## src/rtl/mips_stage_seq.sv

```systemverilog
// Multi-cycle IF/ID/EX/MEM/WB sequencer for the single-clock MIPS datapath.
// Issues one-cycle Moore enables per stage and keeps cycle/retire counters.
module mips_stage_seq #(
   parameter int MULDIV_LAT = 4,
   parameter int CNT_W      = 32
) (
   input  logic             CLK,
   input  logic             RST,
   input  logic             run,
   input  logic             halt_req,
   input  logic [31:0]      Ins,
   output logic             ir_we,
   output logic             rf_re,
   output logic             ex_en,
   output logic             hilo_we,
   output logic             mem_en,
   output logic             mem_we,
   output logic             rf_we,
   output logic             pc_we,
   output logic [2:0]       stage,
   output logic             halted,
   output logic [CNT_W-1:0] cyc_cnt,
   output logic [CNT_W-1:0] ret_cnt
);

   typedef enum logic [2:0] {
      S_IDLE   = 3'd0,
      S_IF     = 3'd1,
      S_ID     = 3'd2,
      S_EX     = 3'd3,
      S_EXWAIT = 3'd4,
      S_MEM    = 3'd5,
      S_WB     = 3'd6,
      S_HALT   = 3'd7
   } state_t;

   typedef enum logic [2:0] {
      C_ALU, C_MULDIV, C_SYSCALL, C_LOAD, C_STORE, C_BRJ, C_JAL
   } cls_t;

   localparam logic [3:0] WAIT_INIT = 4'(MULDIV_LAT - 1);

   state_t           state_q, state_d;
   cls_t             cls_q, cls_d, cls_dec;
   logic [3:0]       wait_q, wait_d;
   logic [CNT_W-1:0] cyc_q, cyc_d, ret_q, ret_d;
   state_t           boundary_state;
   logic             busy;

   logic [5:0] opcode, funct;
   logic       unused_ins_bits;
   assign opcode          = Ins[31:26];
   assign funct           = Ins[5:0];
   assign unused_ins_bits = ^Ins[25:6];

   always_comb begin
      cls_dec = C_ALU;
      case (opcode)
         6'b000000: begin
            if (funct[5:2] == 4'b0110)   cls_dec = C_MULDIV;
            else if (funct == 6'b001100) cls_dec = C_SYSCALL;
            else if (funct == 6'b001000) cls_dec = C_BRJ;
         end
         6'b100011:                      cls_dec = C_LOAD;
         6'b101011:                      cls_dec = C_STORE;
         6'b000100, 6'b000101, 6'b000010: cls_dec = C_BRJ;
         6'b000011:                      cls_dec = C_JAL;
         default:                        cls_dec = C_ALU;
      endcase
   end

   // run and halt_req only matter at an instruction boundary (the pc_we cycle)
   assign boundary_state = (halt_req || !run) ? S_HALT : S_IF;

   always_comb begin
      state_d = state_q;
      cls_d   = cls_q;
      wait_d  = wait_q;
      ir_we   = 1'b0;
      rf_re   = 1'b0;
      ex_en   = 1'b0;
      hilo_we = 1'b0;
      mem_en  = 1'b0;
      mem_we  = 1'b0;
      rf_we   = 1'b0;
      pc_we   = 1'b0;
      halted  = 1'b0;
      case (state_q)
         S_IDLE: if (run) state_d = S_IF;
         S_IF: begin
            ir_we   = 1'b1;
            state_d = S_ID;
         end
         S_ID: begin
            rf_re   = 1'b1;
            cls_d   = cls_dec;
            state_d = S_EX;
         end
         S_EX: begin
            ex_en = 1'b1;
            case (cls_q)
               C_MULDIV: begin
                  state_d = S_EXWAIT;
                  wait_d  = WAIT_INIT;
               end
               C_LOAD, C_STORE: state_d = S_MEM;
               C_BRJ: begin
                  pc_we   = 1'b1;
                  state_d = boundary_state;
               end
               C_SYSCALL: begin
                  pc_we   = 1'b1;
                  state_d = S_HALT;
               end
               default: state_d = S_WB;
            endcase
         end
         S_EXWAIT: begin
            ex_en = 1'b1;
            if (wait_q == 4'd0) begin
               hilo_we = 1'b1;
               pc_we   = 1'b1;
               state_d = boundary_state;
            end else begin
               wait_d = wait_q - 4'd1;
            end
         end
         S_MEM: begin
            mem_en = 1'b1;
            if (cls_q == C_STORE) begin
               mem_we  = 1'b1;
               pc_we   = 1'b1;
               state_d = boundary_state;
            end else begin
               state_d = S_WB;
            end
         end
         S_WB: begin
            rf_we   = 1'b1;
            pc_we   = 1'b1;
            state_d = boundary_state;
         end
         S_HALT: begin
            halted = 1'b1;
            if (!run && !halt_req) state_d = S_IDLE;
         end
         default: state_d = S_IDLE;
      endcase
   end

   assign busy  = (state_q != S_IDLE) && (state_q != S_HALT);
   assign cyc_d = cyc_q + {{(CNT_W-1){1'b0}}, busy};
   assign ret_d = ret_q + {{(CNT_W-1){1'b0}}, pc_we};

   always_ff @(posedge CLK or posedge RST) begin
      if (RST) begin
         state_q <= S_IDLE;
         cls_q   <= C_ALU;
         wait_q  <= 4'd0;
         cyc_q   <= '0;
         ret_q   <= '0;
      end else begin
         state_q <= state_d;
         cls_q   <= cls_d;
         wait_q  <= wait_d;
         cyc_q   <= cyc_d;
         ret_q   <= ret_d;
      end
   end

   assign stage   = state_q;
   assign cyc_cnt = cyc_q;
   assign ret_cnt = ret_q;

endmodule

```

## config.mk

```make
export PLATFORM = asap7
export DESIGN_NAME = mips_stage_seq
export DESIGN_NICKNAME = d
export VERILOG_FILES = /design/src/rtl/mips_stage_seq.sv
export SDC_FILE = /design/constraint.sdc
export NUM_CORES = 1
export LEC_CHECK = 0
export BUFFER_PORTS_ARGS = -buffer_cell BUFx3_ASAP7_75t_R
export CAP_MARGIN = 20
export CORE_AREA = 2 2 11 14.8
export CORNER = BC
export DETAILED_ROUTE_END_ITERATION = 6
export DIE_AREA = 0 0 13 16.8
export GPL_TIMING_DRIVEN = 0
export HOLD_SLACK_MARGIN = 10.0
export PLACE_DENSITY = 0.8
export SETUP_SLACK_MARGIN = 10.0
export SYNTH_ARGS = -nofsm -noshare
export SYNTH_HDL_FRONTEND = slang
export SYNTH_SLANG_ARGS = --single-unit
```

## constraint.sdc

```tcl
# times in ps, capacitances in fF
create_clock -name CLK -period 530 [get_ports CLK]
set_input_delay 159 -clock CLK [delete_from_list [all_inputs] [get_ports CLK]]
set_output_delay 159 -clock CLK [all_outputs]
set_load 2 [all_outputs]
```

==> results.toml, run 1 <==
[clock_tree]
cts-htree-levels = 3
clkSinkCount = 74
total_setup_buffers_inserted_after_cts = 0
cts_tree = "done"
clk-insertion-delay-late_ps = 47
path_clk_slew_ps = 18
post_cts_resized = 0
cts_made_buffers = 9
clockBufferDepth = 2
cts_hold_buffers = 0
cts-root-buf = "BUFx4_ASAP7_75t_R"

[worst_setup_path]
cp_data_arrival_time_ps = 242
reg2reg_from = "stage[1]"
setup.worst_path.start_class = "flop"
regToRegSetupSlack_ps = 256
critical_path.cell_chain = "BUFx6f > OR2x2 > OR5x1 > OA211x2 > AND2x2 > INVx1 > BUFx3"
critical-path-max-stage-delay_ps = 55
critPathRequiredTime_ps = 371
critPathSlowestCell = "DFFASRHQNx1_ASAP7_75t_R"
setup.worst_path.start = "stage[1]"
worstSetupPathType = "flop to output pin"
rr_endpoint = "cyc_cnt[31]"
ff2ff_path_depth = 8
critPathCaptureType = "output pin"
endpoint = "pc_we"
critical_path.max_fanout = 10

[placed_design]
buffer_ports.inserted = 91
place_worst_setup_slack_ps = 182
gp_congestion = 0.563
detailedPlacementHpwl_um = 984
post_dp_cell_area_sq_um = 74.0

[synthesis]
seq_area_frac_synth = 0.472
post_synth.cell_area_avg_sq_um = 0.147
synth_compound_area_frac = 0.0583
ys_warn_count = 1
synth_fa_ha_area_frac = 0
post_synth_main_area_contributors = "DFFASRHQNx1_ASAP7_75t_R (47%), XNOR2x2_ASAP7_75t_R (12%), OR3x1_ASAP7_75t_R (6.9%)"
synth-xor-area-share = 0.162
ys_seq_elements = 74
dominant_combinational_cell_family_by_area_after_synthesis = "simple AND/OR/NAND/NOR gates"
ys_types = 29
netlist_area_sq_um = 59.5
area_share_of_the_largest_cell_type_after_synthesis = 0.472
top_cell_type_by_total_area_after_synthesis = "DFFASRHQNx1_ASAP7_75t_R"
syn_inst = 404
synth_simple_gate_area_share = 0.226

[route]
drt_first_pass_iters = 4
routed_wire_length_per_instance_um = 1.79
drc = 0
drtIter0Drc = 113
vias_per_cell = 6.17
detailroute.via_count = 4186
final_antenna_net_count = 0
drt-total-wl_um = 1210

[timing]
slew_viol_final = 0
fmaxAchievable_mhz = 2500
transition_time_at_the_pin_with_the_least_slew_margin_ps = 48.6
setup_ws_ps = 129
min_period_ps = 401
finalHoldViolCount = 0
timing.clock.skew_ps = 3.63
rsz0062_at_grt = "false"
final.period_utilization = 0.756
tns_ps = 0
finalSetupViolCount = 0
max-slew-margin-rel = 0.848

[status]
result_of_the_run = "finished clean"

[global_route]
maximum_number_of_pins_on_one_net_before_global_route_repair = 35
grt_remaining_overflow = 0
global_route_wire_length_before_repair_um = 1940
grt_util_all_layers = 0.0679
first_global_vias = 3966

[min_path]
min_from = "cyc_cnt[31]"
class_of_the_tightest_hold_or_removal_check = "flop to flop"

[finish]
layout-area-overhead-vs-synth_pct = 27.8
diodes = 0
final_layout_size_suffix_gt1_frac = 0.350
num-nets-final = 617
post-route-util = 0.687
final_design_area_no_fill_sq_um = 76.0

[power_and_ir_drop]
post_layout_total_power_uw = 733
vdd_drop_max_mv = 2.73
power.density_cell_area_mw_per_mm2 = 9640
power.leakage_nw = 41.2

[floorplan]
floorplan.die_area_sq_um = 218
coreArea_sq_um = 111
rows = 46
die_x_extent_um = 13
floorplan.io_pins = 112
initial_utilization = 0.538
die_y_um = 16.8

[flow_run]
drv.max_cap_violation_count = 0
==> where the power goes <==
part	internal (mW)	switching, mW
clock network	0.0958	0.0699
logic	0.175	0.170
registers	0.192	0.0310
total	0.463	0.271
==> cells in the final DEF (no fill, tap or decap), types with 7 or more instances in the layout <==
master,synthesis,final
AO21x1_ASAP7_75t_R,12,12
BUFx2_ASAP7_75t_R,5,7
XNOR2x1_ASAP7_75t_R,12,12
OR4x1_ASAP7_75t_R,31,31
AND3x1_ASAP7_75t_R,9,9
INVx1_ASAP7_75t_R,83,82
BUFx3_ASAP7_75t_R,4,95
OR3x1_ASAP7_75t_R,47,47
XNOR2x2_ASAP7_75t_R,46,46
TIEHIx1_ASAP7_75t_R,1,74
NAND2x1_ASAP7_75t_R,8,8
OR5x1_ASAP7_75t_R,15,15
BUFx4_ASAP7_75t_R,0,9
OR2x2_ASAP7_75t_R,11,11
DFFASRHQNx1_ASAP7_75t_R,74,74
AND2x2_ASAP7_75t_R,12,12
==> sequential cells by signal, indices dropped and copies added, names as in the netlist <==
signal	count
cls_q	3
cyc_cnt	32
ret_cnt	32
stage	3
wait_q	4
==> layout make-up <==
type	instances	area (sq um)
flip-flops and latches	74	28.1
well taps	92	2.68
tie cells	74	3.24
multi-input cells	233	26.6
plain buffers	12	1.12
fillers	602	34.6
repair buffers	93	8.60
clock buffers	16	2.06
inverters	84	3.70
==> worst min-delay path by stage <==
stage                   to  depth (start not counted)
3_3_place_gp     wait_q[3]                          1
5_1_grt          wait_q[3]                          1
6_report       cyc_cnt[31]                          2
2_1_floorplan    wait_q[3]                          1
3_5_place_dp     wait_q[3]                          1
4_1_cts        cyc_cnt[31]                          2
==> stage by stage <==
| stage | hold slack [ps] | std cells |
|---|---|---|
| after detailed placement | 41.4 | 662 |
| after global placement | 41.9 | 660 |
| after global routing | 43.6 | 678 |
| after CTS | 42.4 | 678 |
| after floorplan | 40.3 | 477 |
| final | 42.3 | 678 |
==> layer usage <==
metal  wire length [um]  track usage  up-vias  share of wire
M5                   49       0.0222        0          0.040
M4                  136       0.0337       56           0.11
M7                    0            0        -              0
M1                    -            -     1588              -
M6                    0            0        0              0
M3                  640        0.142      243           0.53
M2                  386        0.133     2299           0.32
==> worst max-delay path, delay by kind of cell (launching register included) <==
family          cells  cell delay, ps
buf+inv             3              42
simple gates        3              69
flops               1              55
compound gates      1              27
==> Yosys cell counts <==
cell type,number
INVx1_ASAP7_75t_R,83
DFFASRHQNx1_ASAP7_75t_R,74
OR3x1_ASAP7_75t_R,47
XNOR2x2_ASAP7_75t_R,46
OR4x1_ASAP7_75t_R,31
OR5x1_ASAP7_75t_R,15
AND2x2_ASAP7_75t_R,12
AO21x1_ASAP7_75t_R,12
XNOR2x1_ASAP7_75t_R,12
OR2x2_ASAP7_75t_R,11
AND3x1_ASAP7_75t_R,9
NAND2x1_ASAP7_75t_R,8
OA21x2_ASAP7_75t_R,6
OAI21x1_ASAP7_75t_R,6
BUFx2_ASAP7_75t_R,5
NOR2x1_ASAP7_75t_R,5
BUFx3_ASAP7_75t_R,4
AOI21x1_ASAP7_75t_R,3
OA211x2_ASAP7_75t_R,3
AOI22x1_ASAP7_75t_R,2
BUFx6f_ASAP7_75t_R,2
AND3x2_ASAP7_75t_R,1
AO32x1_ASAP7_75t_R,1
BUFx4f_ASAP7_75t_R,1
INVx2_ASAP7_75t_R,1
NOR3x2_ASAP7_75t_R,1
OR4x2_ASAP7_75t_R,1
TIEHIx1_ASAP7_75t_R,1
XOR2x2_ASAP7_75t_R,1
==> logic make-up (layout without fill, tap and decap cells) <==
logic type / after synthesis / count (layout)
DFF: 74 / 74
and+or+nand+nor: 141 / 141
xor gates and xnor gates: 59 / 59
AOI/OAI and AO/OA: 33 / 33
other: 1 / 74
buffers and inverters: 96 / 205
(Power assumes the default switching activity.)
==> run 2: changes to the inputs <==
--- a/config.mk
+++ b/config.mk
@@ -5,15 +5,16 @@
 export SDC_FILE = /design/constraint.sdc
 export NUM_CORES = 1
 export LEC_CHECK = 0
+export ABC_AREA = 1
 export BUFFER_PORTS_ARGS = -buffer_cell BUFx3_ASAP7_75t_R
 export CAP_MARGIN = 20
-export CORE_AREA = 2 2 11 14.8
+export CORE_AREA = 2 2 11.8 15.9
 export CORNER = BC
 export DETAILED_ROUTE_END_ITERATION = 6
-export DIE_AREA = 0 0 13 16.8
+export DIE_AREA = 0 0 13.8 17.9
 export GPL_TIMING_DRIVEN = 0
 export HOLD_SLACK_MARGIN = 10.0
-export PLACE_DENSITY = 0.8
+export PLACE_DENSITY = 0.78
 export SETUP_SLACK_MARGIN = 10.0
 export SYNTH_ARGS = -nofsm -noshare
 export SYNTH_HDL_FRONTEND = slang
==> constraint.sdc (replaced) <==
# times in ps, capacitances in fF
create_clock -name CLK -period 337 [get_ports CLK]
set_input_delay 101.1 -clock CLK [delete_from_list [all_inputs] [get_ports CLK]]
set_output_delay 101.1 -clock CLK [all_outputs]
set_load 2 [all_outputs]
==> run 2 against run 1 <==
  * Core utilization shrank 5.1 points
  * Via count grew 6.4%
  * Largest power group unchanged
  * Non-clock buffer count shrank 8
  * Highest routed layer unchanged
==> results.toml, run 2 <==
[status]
result_of_the_run = "finished clean"

[worst_setup_path]
setup.worst_path.start_class = "flop"
critPathSlowestCell = "DFFASRHQNx1_ASAP7_75t_R"
critical_path_depth = 8
critPathRequiredTime_ps = 236
cpLargestDelayFamily = "buffers and inverters"
ff2ff_path_depth = 8
critical_path.max_fanout = 8
critPathCaptureType = "output pin"
critical-path-max-stage-delay_ps = 44
cp_data_arrival_time_ps = 206
worstSetupPathType = "flop to output pin"
critical_path.cell_chain = "BUFx6f > INVx8 > NOR3x1 > OAI21x1 > NAND2x1 > NOR2x1 > INVx1 > BUFx3"
cp_num_buf_inv = 4

[global_route]
maximum_number_of_pins_on_one_net_before_global_route_repair = 34
first_global_vias = 4367
grt_remaining_overflow = 0
grt_util_all_layers = 0.0653
global_route_wire_length_before_repair_um = 2140

[clock_tree]
cts_hold_buffers = 0
cts-root-buf = "BUFx4_ASAP7_75t_R"
clkSinkCount = 74
cts_made_buffers = 9
cts-htree-levels = 3
cts_tree = "done"
post_cts_resized = 0
clk-insertion-delay-late_ps = 48
total_setup_buffers_inserted_after_cts = 0
path_clk_slew_ps = 17
clockBufferDepth = 2

[power_and_ir_drop]
p_int_uw = 667
netSwitchingPower_uw = 485
switching_share = 0.421
combinationalPowerShare = 0.492
power.leakage_nw = 42.2
vdd_drop_max_mv = 3.85
power.share.sequential = 0.295
power.density_cell_area_mw_per_mm2 = 13800
post_layout_total_power_mw = 1.15
clock_power_share = 0.212

[floorplan]
floorplan.io_pins = 112
initial_utilization = 0.510
rows = 50
die_x_extent_um = 13.8
floorplan.die_area_sq_um = 247
die_y_um = 17.9
coreArea_sq_um = 131

[synthesis]
post-synth-top-count-cell = "INVx1_ASAP7_75t_R"
post_synth_main_area_contributors = "DFFASRHQNx1_ASAP7_75t_R (42%), XOR2x2_ASAP7_75t_R (11%), NOR2x1_ASAP7_75t_R (7.3%)"
synth_ff_type = "DFFASRHQNx1_ASAP7_75t_R"
syn_inst = 477
top_cell_type_by_total_area_after_synthesis = "DFFASRHQNx1_ASAP7_75t_R"
post_synth.cell_area_avg_sq_um = 0.140
ys_warn_count = 1
ys_types = 37
ys_seq_elements = 74
seq_area_frac_synth = 0.419
ys_async_sr_fraction = 1.00
netlist_area_sq_um = 66.9
area_share_of_the_largest_cell_type_after_synthesis = 0.419
post_synth_most_frequent_cells = "INVx1_ASAP7_75t_R (104), DFFASRHQNx1_ASAP7_75t_R (74), NOR2x1_ASAP7_75t_R (56), XOR2x2_ASAP7_75t_R (45), NAND2x1_ASAP7_75t_R (33)"

[placed_design]
post_dp_cell_area_sq_um = 81.6
gp_congestion = 0.558
detailedPlacementHpwl_um = 1090
buffer_ports.inserted = 91

[timing]
rsz0062_at_grt = "false"
min_period_ps = 307
timing.clock.skew_ps = 3.85
fmaxAchievable_mhz = 3250
final.period_utilization = 0.912
slew_viol_final = 0
hold_slack_ps = 38.2
finalSetupViolCount = 0
tns_ps = 0
finalHoldViolCount = 0
transition_time_at_the_pin_with_the_least_slew_margin_ps = 110
max-slew-margin-rel = 0.655

[min_path]
hold_path_depth = 1
class_of_the_tightest_hold_or_removal_check = "flop to flop"

[finish]
final_design_area_no_fill_sq_um = 83.5
final_layout_size_suffix_gt1_frac = 0.310
layout-area-overhead-vs-synth_pct = 24.8
layout_commonest_cell = "INVx1_ASAP7_75t_R"
final_cell_mix = "INVx1_ASAP7_75t_R (103), BUFx3_ASAP7_75t_R (91), DFFASRHQNx1_ASAP7_75t_R (74), TIEHIx1_ASAP7_75t_R (74), NOR2x1_ASAP7_75t_R (56)"
num-nets-final = 690
fill_cells = 719
diodes = 0

[route]
routed_wire_length_per_instance_um = 1.74
drt_first_pass_iters = 4
drc = 0
vias_per_cell = 5.87
drtIter0Drc = 70
detailroute.via_count = 4454
final_antenna_net_count = 0
drt-total-wl_um = 1320

[flow_run]
drv.max_cap_violation_count = 0
-- run 2: worst paths after layout --
check	start	endpoint	slack, ps
setup reg to reg	cls_q[1]	ret_cnt[23]	69
hold / removal	wait_q[3]	wait_q[3]	38
setup / recovery	stage[2]	pc_we	30
max in group asynchronous	RST	cyc_cnt[30]	207
min in group asynchronous	RST	cyc_cnt[1]	60
hold reg to reg	wait_q[3]	wait_q[3]	38
-- run 2: metal layers --
layer	track usage	vias up	wire (um)
M1	-	1741	-
M2	0.124	2455	452
M3	0.144	203	712
M4	0.0265	55	113
M5	0.0225	0	44
M6	0	0	0
M7	0	-	0
-- run 2: area by class of cell --
| type | count | area, sq um | share of cell area |
|---|---|---|---|
| sequential | 74 | 28.1 | 0.336 |
| inverter | 107 | 4.88 | 0.0585 |
| clock inverter | 3 | 0.233 | 0.00279 |
| tie | 74 | 3.24 | 0.0388 |
| buffer | 4 | 0.481 | 0.00576 |
| tap | 100 | 2.92 | 0.0349 |
| multi-input combinational | 291 | 33.5 | 0.401 |
| clock buffer | 13 | 1.63 | 0.0196 |
| timing repair buffer | 93 | 8.60 | 0.103 |
-- run 2: kinds of logic (layout without fill, tap and decap cells) --
| group | after synthesis | after routing | share of synthesized area |
|---|---|---|---|
| compound gates | 49 | 49 | 0.0832 |
| xor+xnor | 50 | 50 | 0.121 |
| buf+inv | 111 | 220 | 0.0800 |
| flops | 74 | 74 | 0.419 |
| other cells | 1 | 74 | 0.000654 |
| simple gates | 192 | 192 | 0.296 |
-- run 2: worst register-to-register path, stage by stage (launching register included) --
cell	delay, ps
DFFASRHQNx1_ASAP7_75t_R	60
INVx1_ASAP7_75t_R	20
NOR3x1_ASAP7_75t_R	18
OAI21x1_ASAP7_75t_R	14
NAND2x1_ASAP7_75t_R	12
OAI21x1_ASAP7_75t_R	50
NOR2x2_ASAP7_75t_R	35
AND2x2_ASAP7_75t_R	25
XOR2x2_ASAP7_75t_R	23
-- run 2: power groups by stage --
stage / Sequential, mW / Clock [mW] / Combinational, mW
CTS: 0.341 / 0.248 / 0.573
finish: 0.340 / 0.245 / 0.567
global placement: 0.347 / 0 / 0.562
global route: 0.344 / 0.258 / 0.595
floorplan: 0.343 / 0 / 0.440
detailed placement: 0.347 / 0 / 0.571
-- run 2: metrics by stage --
stage / std cells / util / setup slack (ps)
floorplan: 550 / - / 91.7
global route: 759 / 0.636 / 19.9
finish: 759 / 0.636 / 29.6
global placement: 741 / 0.617 / 53.5
CTS: 759 / 0.636 / 28.0
detailed placement: 743 / 0.622 / 71.4
==> run 3: changes to the inputs <==
--- a/config.mk
+++ b/config.mk
@@ -5,16 +5,16 @@
 export SDC_FILE = /design/constraint.sdc
 export NUM_CORES = 1
 export LEC_CHECK = 0
-export ABC_AREA = 1
+export ABC_AREA = 0
 export BUFFER_PORTS_ARGS = -buffer_cell BUFx3_ASAP7_75t_R
 export CAP_MARGIN = 20
-export CORE_AREA = 2 2 11.8 15.9
+export CORE_AREA = 2 2 11.4 15.3
 export CORNER = BC
 export DETAILED_ROUTE_END_ITERATION = 6
-export DIE_AREA = 0 0 13.8 17.9
+export DIE_AREA = 0 0 13.4 17.3
 export GPL_TIMING_DRIVEN = 0
 export HOLD_SLACK_MARGIN = 10.0
-export PLACE_DENSITY = 0.78
+export PLACE_DENSITY = 0.77
 export SETUP_SLACK_MARGIN = 10.0
 export SYNTH_ARGS = -nofsm -noshare
 export SYNTH_HDL_FRONTEND = slang
==> run 3 against run 2 <==
  * Core utilization decreased by 0.60 points
  * Largest cell class is now registers
  * Largest power group unchanged
  * Critical endpoint unchanged
  * Clock skew is essentially flat
  * Setup slack worse by 16 ps
  * Clock power decreased by 13%
  * Die area shrank 6.2%
==> results.toml, run 3 (synthesis results as in run 1) <==
[status]
result_of_the_run = "finished clean"

[worst_setup_path]
reg2reg_from = "stage[1]"
critical_path.max_fanout = 3
worstSetupPathType = "flop to output pin"
setup.worst_path.start_class = "flop"
ff2ff_path_depth = 9
critPathCaptureType = "output pin"
rr_endpoint = "cyc_cnt[31]"
cp_data_arrival_time_ps = 222
regToRegSetupSlack_ps = 61
critPathRequiredTime_ps = 236

[floorplan]
rows = 48
floorplan.die_area_sq_um = 232
die_x_extent_um = 13.4
floorplan.io_pins = 112
initial_utilization = 0.491
coreArea_sq_um = 121
die_y_um = 17.3

[placed_design]
detailedPlacementHpwl_um = 972
buffer_ports.inserted = 91
post_dp_cell_area_sq_um = 73.8
gp_congestion = 0.543

[route]
m4_wirelength_um = 127
detailroute.via_count = 4195
routed_wire_length_per_instance_um = 1.77
drc = 0
detail_route.wirelength.m2_um = 421
drt-total-wl_um = 1220
drt_first_pass_iters = 2
drtIter0Drc = 115
route.top_layer_used = "M5"
vias_per_cell = 6.10
m3_wirelength_um = 635
final_antenna_net_count = 0

[global_route]
grt_remaining_overflow = 0
first_global_vias = 3991
grt_util_all_layers = 0.0641
maximum_number_of_pins_on_one_net_before_global_route_repair = 43
global_route_wire_length_before_repair_um = 1970

[min_path]
class_of_the_tightest_hold_or_removal_check = "flop to flop"
hold_path_depth = 2
min_from = "ret_cnt[31]"
hold_path_end = "ret_cnt[31]"

[timing]
min_period_ps = 323
final.period_utilization = 0.959
hold_slack_ps = 42.0
finalHoldViolCount = 0
max-slew-margin-rel = 0.633
fmaxAchievable_mhz = 3090
transition_time_at_the_pin_with_the_least_slew_margin_ps = 117
timing.clock.skew_ps = 3.87
rsz0062_at_grt = "true"
tns_ps = 0
slew_viol_final = 0
finalSetupViolCount = 0

[clock_tree]
clockBufferDepth = 2
cts-root-buf = "BUFx4_ASAP7_75t_R"
clkSinkCount = 74
path_clk_slew_ps = 17
clk-insertion-delay-late_ps = 48
cts-htree-levels = 3
cts_made_buffers = 9
cts_tree = "done"

[finish]
layout-area-overhead-vs-synth_pct = 28.3
final_design_area_no_fill_sq_um = 76.3
diodes = 0
final_layout_size_suffix_gt1_frac = 0.360
final_cell_mix = "BUFx3_ASAP7_75t_R (100), INVx1_ASAP7_75t_R (80), DFFASRHQNx1_ASAP7_75t_R (74), TIEHIx1_ASAP7_75t_R (74), OR3x1_ASAP7_75t_R (47)"
layout_commonest_cell = "BUFx3_ASAP7_75t_R"
post-route-util = 0.630
num-nets-final = 623

[power_and_ir_drop]
combinationalPowerShare = 0.510
switching_share = 0.385
clock_power_share = 0.186
vdd_drop_max_mv = 4.09
power.leakage_nw = 41.4
power.share.sequential = 0.303
power.density_cell_area_mw_per_mm2 = 15100
netSwitchingPower_uw = 443
p_int_uw = 707

[flow_run]
drv.max_cap_violation_count = 0
-- run 3: stage by stage --
| step | worst slack [ps] | total power, mW | std cells |
|---|---|---|---|
| CTS | 10.3 | 1.13 | 685 |
| global placement | 47.5 | 0.893 | 664 |
| floorplan | 62.0 | 0.766 | 477 |
| global route | 7.08 | 1.19 | 688 |
| finish | 13.8 | 1.15 | 688 |
| detailed placement | 47.0 | 0.899 | 665 |
-- run 3: layout make-up --
cell class / instances / area [sq um]
tie: 74 / 3.24
clock inverter: 4 / 0.306
clock buffer: 12 / 1.30
buffer: 12 / 1.21
inverter: 84 / 3.73
sequential: 74 / 28.1
tap: 96 / 2.80
fill: 657 / 44.8
timing repair buffer: 99 / 8.95
multi-input combinational: 233 / 26.7
-- run 3: power groups by stage --
stage / Sequential, mW / Clock, mW / Combinational (mW)
2_1_floorplan: 0.351 / 0 / 0.415
3_3_place_gp: 0.356 / 0 / 0.537
3_5_place_dp: 0.357 / 0 / 0.541
4_1_cts: 0.349 / 0.218 / 0.564
5_1_grt: 0.352 / 0.227 / 0.612
6_report: 0.349 / 0.214 / 0.587
-- run 3: metal layers --
| metal | global-route usage | vias to the layer above |
|---|---|---|
| M1 | - | 1598 |
| M2 | 0.125 | 2302 |
| M3 | 0.137 | 245 |
| M4 | 0.0295 | 50 |
| M5 | 0.0194 | 0 |
| M6 | 0 | 0 |
| M7 | 0 | - |
-- run 3: worst max path at each step --
stage          startpoint     to  slack, ps  cells past startpoint
2_1_floorplan    stage[1]  pc_we         62                      6
3_3_place_gp     stage[1]  pc_we         47                      7
3_5_place_dp     stage[1]  pc_we         47                      7
4_1_cts          stage[1]  pc_we         10                      7
5_1_grt          stage[0]  pc_we          7                      7
6_report         stage[1]  pc_we         14                      7
-- run 3: timing repair --
item,CTS,global route
hold buffers,0,0
setup buffers,4,3
pin swaps,0,4
endpoints found under the setup margin,1,1
gates cloned,0,0
gates resized for setup,2,5
hold endpoints to repair,0,0
-- run 3: critical path, stage by stage, from the launching register on --
cell	delay, ps
DFFASRHQNx1_ASAP7_75t_R	47
BUFx6f_ASAP7_75t_R	17
OR2x6_ASAP7_75t_R	18
OR5x1_ASAP7_75t_R	31
OA211x2_ASAP7_75t_R	30
AND2x4_ASAP7_75t_R	16
INVx2_ASAP7_75t_R	5
BUFx6f_ASAP7_75t_R	11
